===== config.mk =====
export PLATFORM = asap7
export DESIGN_NAME = instr_fetch
export DESIGN_NICKNAME = d
export VERILOG_FILES = /design/src/rtl/makina_pkg.sv /design/src/rtl/fetch_fifo.sv /design/src/rtl/instr_fetch.sv
export SDC_FILE = /design/constraint.sdc
export NUM_CORES = 1
export LEC_CHECK = 0
export BUFFER_PORTS_ARGS = -buffer_cell BUFx2_ASAP7_75t_R
export CAP_MARGIN = 15
export CORE_MARGIN = 3
export CORE_UTILIZATION = 45
export CORNER = TC
export DETAILED_ROUTE_END_ITERATION = 10
export PLACE_DENSITY_LB_ADDON = 0.1
export SKIP_CTS_REPAIR_TIMING = 1
export SLEW_MARGIN = 20
export SYNTH_ARGS = -nofsm -noshare
export SYNTH_HDL_FRONTEND = slang
export SYNTH_SLANG_ARGS = --single-unit

===== constraint.sdc =====
# times in ps, capacitances in fF
create_clock -name clk -period 354 [get_ports clk]
set_input_delay 17.7 -clock clk [delete_from_list [all_inputs] [get_ports clk]]
set_output_delay 17.7 -clock clk [all_outputs]
set_load 2 [all_outputs]

===== src/rtl/makina_pkg.sv =====
// Shared types for the fetch front end.
// Word width, FSM states and buffer entry layout.
package makina_pkg;
  localparam int XLEN = 17;

  typedef logic [XLEN-1:0] word_t;

  typedef enum logic [1:0] {
    IDLE,
    WAIT,
    DROP
  } fetch_state_t;

  typedef struct packed {
    word_t pc;
    word_t instr;
  } fetch_entry_t;
endpackage


===== src/rtl/fetch_fifo.sv =====
// Instruction buffer between fetch and core.
// Flush clears occupancy; the head holds its last value when empty.
module fetch_fifo
  import makina_pkg::*;
#(
  parameter int DEPTH = 2
) (
  input  logic         clk,
  input  logic         rst,
  input  logic         flush,
  input  logic         push,
  input  fetch_entry_t wdata,
  input  logic         pop,
  output fetch_entry_t head,
  output logic [$clog2(DEPTH):0] count
);
  localparam int AW = $clog2(DEPTH);
  localparam int CW = AW + 1;

  fetch_entry_t mem [DEPTH];
  fetch_entry_t last;
  logic [AW-1:0] rd_ptr;
  logic [AW-1:0] wr_ptr;
  logic          do_push;
  logic          do_pop;

  assign do_push = push && !flush;
  assign do_pop  = pop && !flush && (count != '0);
  assign head    = (count != '0) ? mem[rd_ptr] : last;

  always_ff @(posedge clk) begin
    if (do_push) mem[wr_ptr] <= wdata;
  end

  always_ff @(posedge clk) begin
    if (rst || flush) begin
      rd_ptr <= '0;
      wr_ptr <= '0;
      count  <= '0;
    end else begin
      if (do_push) wr_ptr <= wr_ptr + 1'b1;
      if (do_pop) rd_ptr <= rd_ptr + 1'b1;
      count <= count + CW'(do_push) - CW'(do_pop);
    end
  end

  // Remember what was shown so out_* stay put once drained.
  always_ff @(posedge clk) begin
    if (rst) last <= '0;
    else if (count != '0) last <= mem[rd_ptr];
  end
endmodule


===== src/rtl/instr_fetch.sv =====
// Fetch stage: owns the PC, one request in flight,
// buffers words for the core, redirect drops stale data.
module instr_fetch
  import makina_pkg::*;
#(
  parameter word_t RESET_PC = '0,
  parameter int    DEPTH    = 2
) (
  input  logic  clk,
  input  logic  rst,
  output logic  imem_req_valid,
  input  logic  imem_req_ready,
  output word_t imem_addr,
  input  logic  imem_resp_valid,
  input  word_t imem_resp_data,
  input  logic  redirect_valid,
  input  word_t redirect_pc,
  output logic  out_valid,
  input  logic  out_ready,
  output word_t out_instr,
  output word_t out_pc
);
  localparam int CW = $clog2(DEPTH) + 1;

  fetch_state_t  state;
  fetch_state_t  state_d;
  word_t         fetch_pc;
  word_t         fetch_pc_d;
  word_t         req_pc;
  logic          req_fire;
  logic          push;
  logic          pop;
  logic [CW-1:0] count;
  logic [CW-1:0] count_d;
  fetch_entry_t  head;
  fetch_entry_t  wdata;

  assign req_fire = imem_req_valid && imem_req_ready;
  assign push = (state == WAIT) && imem_resp_valid
             && !redirect_valid;
  assign pop = out_valid && out_ready && !redirect_valid;
  assign wdata = '{pc: req_pc, instr: imem_resp_data};

  assign out_valid = (count != '0);
  assign out_instr = head.instr;
  assign out_pc    = head.pc;

  fetch_fifo #(.DEPTH(DEPTH)) u_fifo (
    .clk   (clk),
    .rst   (rst),
    .flush (redirect_valid),
    .push  (push),
    .wdata (wdata),
    .pop   (pop),
    .head  (head),
    .count (count)
  );

  always_comb begin
    count_d = count + CW'(push) - CW'(pop);
    if (redirect_valid) count_d = '0;
  end

  always_comb begin
    state_d    = state;
    fetch_pc_d = fetch_pc;
    unique case (state)
      IDLE: begin
        if (req_fire) begin
          state_d    = WAIT;
          fetch_pc_d = fetch_pc + 1'b1;
        end
      end
      WAIT, DROP: begin
        if (imem_resp_valid) state_d = IDLE;
      end
      default: state_d = IDLE;
    endcase
    // Anything still owed by memory must be drained in DROP.
    if (redirect_valid) begin
      fetch_pc_d = redirect_pc;
      state_d    = (state_d == IDLE) ? IDLE : DROP;
    end
  end

  always_ff @(posedge clk) begin
    if (rst) begin
      state          <= IDLE;
      fetch_pc       <= RESET_PC;
      req_pc         <= RESET_PC;
      imem_req_valid <= 1'b0;
      imem_addr      <= RESET_PC;
    end else begin
      state    <= state_d;
      fetch_pc <= fetch_pc_d;
      if (req_fire) req_pc <= fetch_pc;
      imem_req_valid <= (state_d == IDLE)
                     && (count_d < CW'(DEPTH));
      imem_addr <= fetch_pc_d;
    end
  end
endmodule


; Word-level counts from Yosys, hierarchy flattened
; Memories as Yosys holds them, arrays and structs flattened. A register that Yosys moved wholly into a read port is not among the register bits.
; Index checks and enable logic that the tools add are counted.
[totals]
ff_bits = 75
mem_bits_rw = 68
input_bits = 40
out_inout_bits = 53
elab_cells = 53
mem_count = 1
[mem_list]
columns = memory, depth, width, rd, rd_clocked_by_memory_dff, wr, line
row1 = u_fifo.mem, 2, 34, 1, 1, 1, fetch_fifo.sv:20  ; fetch_entry_t mem [DEPTH];
[classes]
add_sub_neg = 7
n_lt_le_gt_ge = 1
eq_ne = 2
muxes = 14
n_reduce_logical = 19
[ops]
columns = cell, count
row1 = 2-to-1 mux 17 bit, 3
row2 = 2-to-1 mux 34 bit, 1
row3 = "adder 17 x 1 -> 17 bit, second input constant", 1
row4 = 2-to-1 mux 2 bit, 5
row5 = logical AND 1 bit, 9
row6 = logical NOT 2 bit, 3
row7 = nonzero test 2 bit, 3
row8 = adder 2 x 1 -> 2 bit, 2
row9 = 2-to-1 mux 1 bit, 4
row10 = one-hot mux 2 bit (2 select lines), 1
row11 = subtractor 2 x 1 -> 2 bit, 2
row12 = "adder 1 bit, second input constant", 2
row13 = "== test 2 x 1 -> 1 bit, second input constant", 1
row14 = "== test 2 bit, second input constant", 1
row15 = "< comparator 2 bit, second input constant", 1
row16 = AND reduction 2 bit, 1
row17 = OR reduction 2 bit, 1
row18 = logical NOT 1 bit, 1
row19 = logical OR 1 bit, 1

; Longest topological paths before layout
; Gate-level depths: netlist (run 1).
[depth]
depth_word = 8
mapped_depth = 8
mapped_depth_nobuf = 5

; Modules after synthesis
; A second synthesis (run 1) with hierarchy kept.
[unflattened]
cells_unflattened = 683
area_unflattened_um2 = 95.966
[by_module_without_submodules]
columns = mod, n_inst, cells_per_inst, area_each_um2, seq_area_each_um2
row1 = fetch_fifo, 1, 443, 66.951, 31.201
row2 = instr_fetch, 1, 240, 29.014, 10.789

; Least setup slack after synthesis (run 1)
; OpenSTA, ideal clock, no wires.
[synth_timing]
kind = register to register
from = reg fetch_pc[3]
to = reg fetch_pc[14]
setup_time_ps = 6.8
t_arrival_ps = 277.3
t_required_ps = 347.2
setup_slack_ps = 69.9
stages_incl_launch_ff = 7
path_cell_list = DFFHQNx1 OR5x1 OR4x1 BUFx6f OR3x1 AO21x1 OA211x2
[synth_between]
elab_chain_cells = 4
[synth_lines]
columns = item, line
row1 = start: declaration, instr_fetch.sv:27  ; word_t fetch_pc;
row2 = start signal: assignment, instr_fetch.sv:95  ; fetch_pc <= fetch_pc_d;
row3 = adder 17 x 1 -> 17 bit, instr_fetch.sv:71  ; fetch_pc_d = fetch_pc + 1'b1;
row4 = 2-to-1 mux 17 bit, instr_fetch.sv:69  ; if (req_fire) begin
row5 = 2-to-1 mux 17 bit, instr_fetch.sv:67  ; unique case (state)
row6 = 2-to-1 mux 17 bit, instr_fetch.sv:80  ; if (redirect_valid) begin
; No other way between the ends. The select of a mux whose other input is x is not followed.
; A chain may end at the register's enable or synchronous reset.

==> impl_results.md, run 1 <==
* Status: complete, no violations
* Hpwl dp at 1.40 mm
* Worst-path clk slew at 14 ps
* Gr busiest metal: M2
* Initial DRT Pass Iterations at 6
* Sw Ratio at 22.6%
* Synthesized flop and latch total at 144
* Warnings, synthesis at 1
* Clock Power Share at 39.0%
* Register share of total power at 47.3%
* Fillers at 986
* GRT Residual Overflow at 0
* Crit share post-route at 90.5%
* Leading cell type in the layout, fill and taps excluded: BUFx2
* Area occupied by multi-input gates at 44.1 µm²
* Antenna Cells at 0
* CTS tree: built
* Final Skew at 5.15 ps
* DR iter-0 viols at 204
* Rows at 51
* Buffers on Ports at 92
* Residual DRC at 0
* CP startpoint kind: flip-flop
* Die height at 20.3 µm
* Number of setup violations in the final report at 0
* Initial Util at 46.7%
* Largest stage delay, worst path at 53 ps
* Clock tree root buffer cell: BUFx4
* Routability congestion estimate at 0.519
* Layout cell share with drive strength beyond 1 at 48.5%
* Global-route wire length before repair at 3.03 mm
* # placed instances at 819
* IO Count at 93
* Syn_nets at 699
* Crit path cell chain: BUFx3 -> AND2x2 -> AO221x1 -> OAI21x1 -> BUFx2
* Via Count at 6,356
* Worst path bufs/invs at 2
* Fin. Hold Viols at 0
* Cell taking the most area after synthesis: DFFHQNx1
* Largest net degree at the start of global routing at 51
* Clock buffer count from CTS at 17
* Die footprint at 410 µm²
* Post-synthesis cell area at 91.4 µm²
* Final WS setup at 33.8 ps
* Register area at 42.0 µm²
* Post-route ant nets at 0
* Min Tclk post-route at 320 ps
* Slowest cell on the critical path: DFFHQNx1
* Htree depth at 4
* Post-synthesis instance total at 659
* CORE AREA at 196 µm²
* RSZ-0062 raised after global routing: no
* P per Cell Area at 11,200 nW/µm²
* M2 usage at 12.5%
* Worst skew pair latency at 82 ps
* Die width at 20.3 µm
* GRT M4 Usage at 3.18%
* Crit path arrival time at 303 ps
* GRT M3 Usage at 10.4%
* Cell Count, Final, Fillers Out at 963
* Synth top area share at 45.9%
* R2r setup slk at 40 ps
* WP data required at 336 ps
* Worst Hold Path Cells at 4
* DR vias/cell at 6.60
* Leakage at 109 nW
* Seq/Total Area, Yosys at 45.9%
* Worst slew pin tran at 135 ps
* Total power at 0.00126 W
* Dpl ws at 54.2 ps
* M3 wire length at 887 µm
* Internal power at 0.000974 W
* Fmax at 3.12 GHz
* P_sw at 0.000284 W
* WL M4 at 209 µm
* Max Cap Violations at 0
* CP Capture Type: primary output
* Critical path type: flip-flop to primary output
* DRT M2 WL at 806 µm
* Worst R2R End: fetch_pc[12]$_SDFFE_PP0P_
* Cell variety after synth at 29
* VDD IR-drop max at 3.64 mV
* Reg-to-Reg Start: fetch_pc[3]$_SDFFE_PP0P_
* R2R depth at 7
* Clk buf depth at 2
* Min-delay src: out_ready
* Nets@finish at 889
* Hold slack at 3.47 ps
* Final wirelength at 1.99 mm
* Sink Count at 144
* Final setup TNS at 0 ps
* Area growth syn-to-layout at 23.2%
* Hold WC Path Type: input port to flip-flop
* Largest cells by area after synthesis: DFFHQNx1, AND2x2, AO221x1
* Vias in the first global route at 5,609
* Cell family with most CP delay: buffers and inverters
* Mean Syn Cell Area at 0.139 µm²
* Slew Viols, Final at 0
* Comb pwr share at 13.8%
* Most frequent cells in the layout: BUFx2, DFFHQNx1, AND2x2
* Critical path peak fanout at 34
* GR Util All Layers at 5.71%
* Drt wl/cell at 2.06 µm
* Worst relative slew slack at 57.8%
-- area by class of cell --
class / count / share of cell area (%)
clock buffer: 26 / 4.57
clock inverter: 5 / 0.375
inverter: 32 / 1.26
multi-input combinational: 432 / 39.2
sequential: 144 / 37.3
tap: 102 / 2.64
timing repair buffer: 222 / 14.7
-- kinds of logic after synthesis --
kind of cell / after synthesis / share of synthesized area (%)
xor gates and xnor gates: 7 / 1.24
buffers and inverters: 83 / 5.77
DFF: 144 / 45.9
AOI/OAI and AO/OA: 189 / 24.1
and+or+nand+nor: 236 / 22.9
-- routing by layer --
layer | vias up | share of wire [%]
M1 | 2637 | -
M2 | 3394 | 41
M3 | 262 | 45
M4 | 63 | 11
M5 | 0 | 4.2
M6 | 0 | 0
M7 | - | 0
-- cells in the mapped netlist --
master and count:
AND2x2 116, AND3x1 11, AND4x1 2, AND5x1 1
AO21x1 40, AO221x1 36, AO32x1 4, AOI21x1 33
AOI221x1 1, BUFx2 46, BUFx3 3, BUFx4f 1
BUFx6f 1, DFFHQNx1 144, INVx1 32, NAND2x1 28
NOR2x1 44, OA211x2 20, OA21x2 12, OA31x2 2
OAI21x1 41, OR2x2 7, OR3x1 15, OR4x1 6
OR4x2 1, OR5x1 5, XNOR2x1 1, XNOR2x2 4
XOR2x2 2
-- worst min-delay path, stage by stage --
cell and delay, ps:
BUFx2 14, BUFx2 26, AOI21x1 15, OA21x2 24
-- sequential cells by signal, indices dropped and copies added (netlist names), named ones only --
signal and flops:
state 2, u_fifo.count 2, fetch_pc 17, u_fifo.mem 68
u_fifo.rd_ptr 1, req_pc 17, u_fifo.last 34, imem_req_valid 1
u_fifo.wr_ptr 1
-- through the flow --
stage,utilization [%],cell area [µm²]
after floorplan,-,91.4
after global placement,50.5,98.8
after detailed placement,50.5,98.8
after CTS,53.4,104
after global routing,57.6,113
final,57.6,113
-- power groups by stage --
stage | combinational (W) | sequential (W) | clock (W)
final | 0.000173 | 0.000595 | 0.000490
after global routing | 0.000182 | 0.000597 | 0.000513
after CTS | 0.000145 | 0.000595 | 0.000497
after detailed placement | 0.000145 | 0.000610 | 0
after global placement | 0.000142 | 0.000609 | 0
after floorplan | 0.000125 | 0.000604 | 0
-- how the worst max path moves through the flow --
stage                                end  depth (start not counted)
2_1_floorplan  fetch_pc[14]$_SDFFE_PP0P_                          6
4_1_cts                        out_pc[3]                          5
6_report                       out_pc[3]                          5
5_1_grt                        out_pc[8]                          5
3_5_place_dp    fetch_pc[9]$_SDFFE_PP0P_                          6
3_3_place_gp   fetch_pc[12]$_SDFFE_PP0P_                          6
No activity file was read; power rests on OpenSTA's default activity.
==> run 2: changes to the inputs <==
CTS_BUF_LIST = BUFx8_ASAP7_75t_R   (was default)
PLACE_DENSITY = 0.73   (was default)
PLACE_DENSITY_LB_ADDON = default   (was 0.1)
==> run 2 against run 1 <==
Net effect:
- global-route usage decreased by 0.11 points
- via count decreased by 1.2%
- final cell count decreased by 6.2%
- hold slack improved by 0.30 ps
- cell area decreased by 5.2%
- power decreased by 10%
==> impl_results.md, run 2 (synthesis results as in run 1) <==
* # placed instances at 819 (unchanged)
* Final Skew at 3.96 ps (-1.19 ps)
* CTS tree: built
* M3 wire length at 919 µm (+3.6%)
* GR Util All Layers at 5.60% (-0.11 points)
* CP startpoint kind: flip-flop
* DR iter-0 viols at 173 (-15%)
* Buffers on Ports at 92 (unchanged)
* Vias in the first global route at 5,708 (+1.8%)
* Fin. Hold Viols at 0 (unchanged)
* Slowest cell on the critical path: DFFHQNx1
* Final wirelength at 1.95 mm (-2.0%)
* Largest stage delay, worst path at 97 ps (+45 ps)
* Die height at 20.3 µm (unchanged)
* P per Cell Area at 10,600 nW/µm² (-5.5%)
* RSZ-0062 raised after global routing: no
* Routability congestion estimate at 0.523 (+0.91%)
* Cell Count, Final, Fillers Out at 903 (-6.2%)
* Antenna Cells at 0 (unchanged)
* Worst skew pair latency at 63 ps (-19 ps)
* Leakage at 101 nW (-6.6%)
* Post-route ant nets at 0 (unchanged)
* Crit share post-route at 94.6% (+4.2 points)
* Residual DRC at 0 (unchanged)
* Layout cell share with drive strength beyond 1 at 44.6% (-4.0 points)
* Crit path cell chain: NAND2x1 -> BUFx3 -> OAI21x1 -> BUFx2
* Internal power at 0.000843 W (-13%)
* CORE AREA at 196 µm² (unchanged)
* WP data required at 336 ps (about the same)
* Status: complete, no violations
* Clock buffer count from CTS at 17 (unchanged)
* Crit path arrival time at 317 ps (+15 ps)
* Global-route wire length before repair at 2.95 mm (-2.6%)
* Dpl ws at 45.6 ps (-8.64 ps)
* Sw Ratio at 25.3% (+2.7 points)
* Rows at 51 (unchanged)
* Most flops, register: u_fifo.mem
* Comb pwr share at 13.8% (about the same)
* Largest net degree at the start of global routing at 57 (+12%)
* Clock Power Share at 33.7% (-5.3 points)
* Clk buf depth at 2 (unchanged)
* Via Count at 6,277 (-1.2%)
* Initial Util at 46.7% (unchanged)
* Die width at 20.3 µm (unchanged)
* Worst-path clk slew at 17 ps (+2 ps)
* IO Count at 93 (unchanged)
* Hpwl dp at 1.40 mm (-0.17%)
* Sink Count at 144 (unchanged)
* Final setup TNS at 0 ps (unchanged)
* P_sw at 0.000285 W (+0.16%)
* DR vias/cell at 6.95 (+5.3%)
* CP Capture Type: primary output
* Max Cap Violations at 0 (unchanged)
* VDD IR-drop max at 3.65 mV (+0.41%)
* Number of setup violations in the final report at 0 (unchanged)
* Critical path type: flip-flop to primary output
* Max reg flops at 68 (unchanged)
* Worst slew pin tran at 201 ps (+65.5 ps)
* DRT M2 WL at 700 µm (-13%)
* Area growth syn-to-layout at 16.9%
* Final WS setup at 19.1 ps (-14.7 ps)
* Drt wl/cell at 2.16 µm (+4.6%)
* Die footprint at 410 µm² (unchanged)
* GRT Residual Overflow at 0 (unchanged)
* Biggest regs: u_fifo.mem (68), u_fifo.last (34)
* Slew Viols, Final at 0 (unchanged)
* WL M4 at 274 µm (+31%)
* Critical path peak fanout at 24 (-29%)
* Hold WC Path Type: input port to flip-flop
* Min Tclk post-route at 335 ps (+14.7 ps)
* Fmax at 2.99 GHz (-4.4%)
* Most frequent cells in the layout: DFFHQNx1, BUFx2, AND2x2
* Htree depth at 4 (unchanged)
* Initial DRT Pass Iterations at 4 (-2)
* Clock tree root buffer cell: BUFx8
* Nets@finish at 828 (-6.9%)
* Worst relative slew slack at 37.3% (-20 points)
* Register share of total power at 52.6% (+5.3 points)
[run 2: changes by cell type in the layout (fill, tap and decap cells not counted), moves of 3 or more]
cell | before | now
BUFx10 | 18 | 0
INVx2 | 1 | 4
BUFx2 | 207 | 144
BUFx8 | 0 | 18
BUFx4f | 3 | 0
[run 2: worst max-delay path, delay by kind of cell, from the launching register on]
family,cells,cell delay [ps]
flops,1,97
buf+inv,2,79
simple gates,1,32
compound gates,1,24
[run 2: cell type report]
type	instances	area (µm²)
clock inverters	14	1.12
repair buffers	161	12.0
clock buffers	18	3.15
flip-flops and latches	144	42.0
fillers	921	88.7
multi-input cells	432	44.1
inverters	32	1.41
well taps	102	2.97
[run 2: worst paths after layout]
kind	startpoint	cells after the start	to	slack [ps]
hold / removal	out_ready	3	u_fifo.rd_ptr$_SDFFE_PP0P_	4
setup reg to reg	fetch_pc[3]$_SDFFE_PP0P_	6	fetch_pc[14]$_SDFFE_PP0P_	39
setup / recovery	u_fifo.count[1]$_SDFF_PP0_	4	out_pc[0]	19
hold reg to reg	u_fifo.mem[1][33]$_DFFE_PP_	1	u_fifo.mem[1][33]$_DFFE_PP_	52
[run 2: power by group through the flow]
stage               sequential [W]  combinational (W)  clock [W]
floorplan                 0.000604           0.000125          0
global placement          0.000608           0.000142          0
detailed placement        0.000609           0.000145          0
CTS                       0.000593           0.000146   0.000382
global route              0.000595           0.000164   0.000397
finish                    0.000593           0.000155   0.000380
[run 2: routing by layer]
layer | GRT usage (%) | vias up | share of wire [%]
M4 | 3.50 | 53 | 14
M6 | 0 | 0 | 0
M3 | 10.7 | 343 | 47
M1 | - | 2516 | -
M7 | 0 | - | 0
M5 | 1.54 | 0 | 2.8
M2 | 11.6 | 3365 | 36
[run 2: stage by stage]
step,area (µm²),power [W],hold WS [ps],util (%)
after floorplan,91.4,0.000729,25.9,-
after global placement,98.8,0.000750,44.4,50.5
after detailed placement,98.8,0.000754,44.5,50.5
after CTS,103,0.00112,-25.0,52.7
after global routing,107,0.00116,1.55,54.6
final,107,0.00113,3.77,54.6
==> run 3: changes to the inputs <==
SYNTH_HIERARCHICAL = 1   (was default)
SYNTH_MINIMUM_KEEP_SIZE = 0   (was default)
==> run 3 against run 2 <==
Net effect:
- count of clock-buffer cells in the layout grew 3
- final cell count rose by 2.9%
- area after synthesis increased by 5.0%
- highest routed layer unchanged
- largest power group unchanged
- critical path depth increased by 1
- die area up 3.5%
- non-clock buffer count unchanged
- synthesized cell count up 3.6%
- clock power rose by 3%
- utilization shrank 1.6 points
- sequential share of layout area fell by 1.2 points
==> impl_results.md, run 3 <==
* Max Cap Violations at 0 (unchanged)
* VDD IR-drop max at 3.24 mV (-11%)
* Post-synth top cells: DFFHQNx1, NOR2x1, AO21x1
* Critical path peak fanout at 17 (-29%)
* GRT Residual Overflow at 0 (unchanged)
* Hold WC Path Type: input port to flip-flop
* Rows at 53 (+3.9%)
* Worst slew pin tran at 212 ps (+11.5 ps)
* Nets@finish at 850 (+2.7%)
* Most flops, register: u_fifo/mem
* Most frequent cells in the layout: DFFHQNx1, BUFx2, NOR2x1
* Cell family with most CP delay: flip-flops
* Routability congestion estimate at 0.511 (-2.3%)
* Post-synthesis cell area at 96.0 µm² (+5.0%)
* Worst relative slew slack at 33.7% (-3.6 points)
* Antenna Cells at 0 (unchanged)
* M3 wire length at 868 µm (-5.5%)
* Cell taking the most area after synthesis: DFFHQNx1
* Status: complete, no violations
* Final setup TNS at 0 ps (unchanged)
* Vias in the first global route at 5,706 (-0.035%)
* Residual DRC at 0 (unchanged)
* Via Count at 6,408 (+2.1%)
* Max Used Layer: M5
* Die footprint at 424 µm² (+3.5%)
* Count leader, synth: DFFHQNx1
* Die height at 20.6 µm (+1.7%)
* GR Util All Layers at 5.39% (-0.21 points)
* Critical path type: flip-flop to primary output
* Buffers on Ports at 92 (unchanged)
* Warnings, synthesis at 33 (+32)
* Mean Syn Cell Area at 0.141 µm² (+1.3%)
* Syn_nets at 723 (+3.4%)
* Area growth syn-to-layout at 14.8%
* Synthesized flop and latch total at 144 (unchanged)
* Biggest regs: u_fifo/mem (68), u_fifo/last (34)
* Layout cell share with drive strength beyond 1 at 42.4% (-2.2 points)
* Largest cells by area after synthesis: DFFHQNx1, NOR2x1, AO221x1
* Synth top area share at 43.8% (-2.2 points)
* Sink Count at 144 (unchanged)
* Drt wl/cell at 2.12 µm (-1.9%)
* WP data required at 336 ps (about the same)
* DR vias/cell at 6.90 (-0.77%)
* Crit path cell chain: BUFx3 -> AND2x2 -> AO221x1 -> OAI21x1 -> BUFx2
* Post-synth ARST share at 0% (unchanged)
* Global-route wire length before repair at 2.98 mm (+0.81%)
* Cell variety after synth at 33 (+14%)
* Clock buffer count from CTS at 17 (unchanged)
* Hpwl dp at 1.40 mm (-0.22%)
* Initial Util at 46.2% (-0.58 points)
* CP Capture Type: primary output
* CTS tree: built
* Initial DRT Pass Iterations at 4 (unchanged)
* Top FF cell, synth: DFFHQNx1
* Fillers at 983 (+6.7%)
* DRT M2 WL at 740 µm (+5.7%)
* Largest net degree at the start of global routing at 39 (-32%)
* Htree depth at 4 (unchanged)
* Fmax at 3.13 GHz (+4.8%)
* Final Skew at 3.72 ps (-0.237 ps)
* Crit share post-route at 90.3% (-4.3 points)
* # placed instances at 845 (+3.2%)
* Number of setup violations in the final report at 0 (unchanged)
* Slew Viols, Final at 0 (unchanged)
* Min Tclk post-route at 320 ps (-15.2 ps)
* Crit path arrival time at 302 ps (-15 ps)
* CORE AREA at 208 µm² (+6.3%)
* Fin. Hold Viols at 0 (unchanged)
* Worst-path clk slew at 16 ps (about the same)
* RSZ-0062 raised after global routing: no
* WL M4 at 311 µm (+14%)
* Leakage at 108 nW (+6.7%)
* Post-route ant nets at 0 (unchanged)
* P per Cell Area at 9970 nW/µm² (-5.6%)
* Clk buf depth at 2 (unchanged)
* Cell Count, Final, Fillers Out at 929 (+2.9%)
* Die width at 20.6 µm (+1.7%)
* DR iter-0 viols at 139 (-20%)
* Post-synthesis instance total at 683 (+3.6%)
* Clock tree root buffer cell: BUFx8
* Seq/Total Area, Yosys at 43.8% (-2.2 points)
* Final wirelength at 1.97 mm (+0.98%)
* Slowest cell on the critical path: DFFHQNx1
* IO Count at 93 (unchanged)
* CP startpoint kind: flip-flop
* Worst skew pair latency at 63 ps (about the same)
* Largest stage delay, worst path at 82 ps (-16 ps)
* Worst path bufs/invs at 2 (unchanged)
* Max reg flops at 68 (unchanged)
## run 3: cell types whose count changed after synthesis, moves of 11 or more
cell / delta
INVx1: +15
AOI21x1: -27
BUFx3: +11
AO21x1: +16
BUFx2: -22
AO21x2: +30
NAND2x1: -21
NOR2x1: +34
AND2x4: +31
AND2x2: -70
## run 3: final timing paths
path | slack (ps) | cells after the start | end | start
worst max-delay path | 34 | 5 | out_pc[9] | flip-flop
worst min-delay path | 4 | 4 | fetch_pc[6]$_SDFFE_PP0P_ | redirect_pc[6]
worst max register to register | 46 | 5 | fetch_pc[14]$_SDFFE_PP0P_ | fetch_pc[1]$_SDFFE_PP0P_
worst min register to register | 66 | 2 | u_fifo/mem[0][29]$_DFFE_PP_ | req_pc[12]$_SDFFE_PP0P_
## run 3: routing by layer
layer	vias up	track usage, %
M1	2594	-
M6	0	0
M5	0	1.43
M3	350	9.49
M7	-	0
M4	48	4.49
M2	3416	11.2
## run 3: report_power, final
group | switching [W] | total, W | internal (W)
Clock | 0.000180 | 0.000390 | 0.000211
Sequential | 0.0000232 | 0.000559 | 0.000536
Combinational | 0.0000584 | 0.000148 | 0.0000899
Total | 0.000261 | 0.00110 | 0.000837
## run 3: worst min-delay path, stage by stage
cell and delay, ps:
BUFx2 15, BUFx2 17, AND3x1 14, AO21x1 17
## run 3: cell families after synthesis
family	share of synthesized area, %
AND/OR/NAND/NOR	22.8
XOR/XNOR	1.70
buffers and inverters	8.13
AO/OA/AOI/OAI	23.6
flip-flops	43.8
## run 3: layout make-up
type | instances | area [µm²] | share of cell area, %
Clock buffer | 21 | 3.67 | 3.33
Clock inverter | 11 | 0.773 | 0.701
Inverter | 49 | 2.22 | 2.01
Multi-Input combinational cell | 437 | 46.2 | 41.9
Sequential cell | 144 | 42.0 | 38.1
Tap cell | 106 | 3.09 | 2.80
Timing Repair Buffer | 161 | 12.3 | 11.1
## run 3: metrics by stage
stage          power [W]  hold WS, ps  utilization (%)  worst slack (ps)  cell area, µm²
2_1_floorplan   0.000690         25.0                -              66.9            96.0
3_3_place_gp    0.000710         42.9             49.0              58.6             102
3_5_place_dp    0.000713         43.4             49.0              53.0             102
4_1_cts          0.00109        -27.3             51.2              33.7             106
5_1_grt          0.00113        0.862             53.0              22.1             110
6_report         0.00110         4.10             53.0              34.3             110
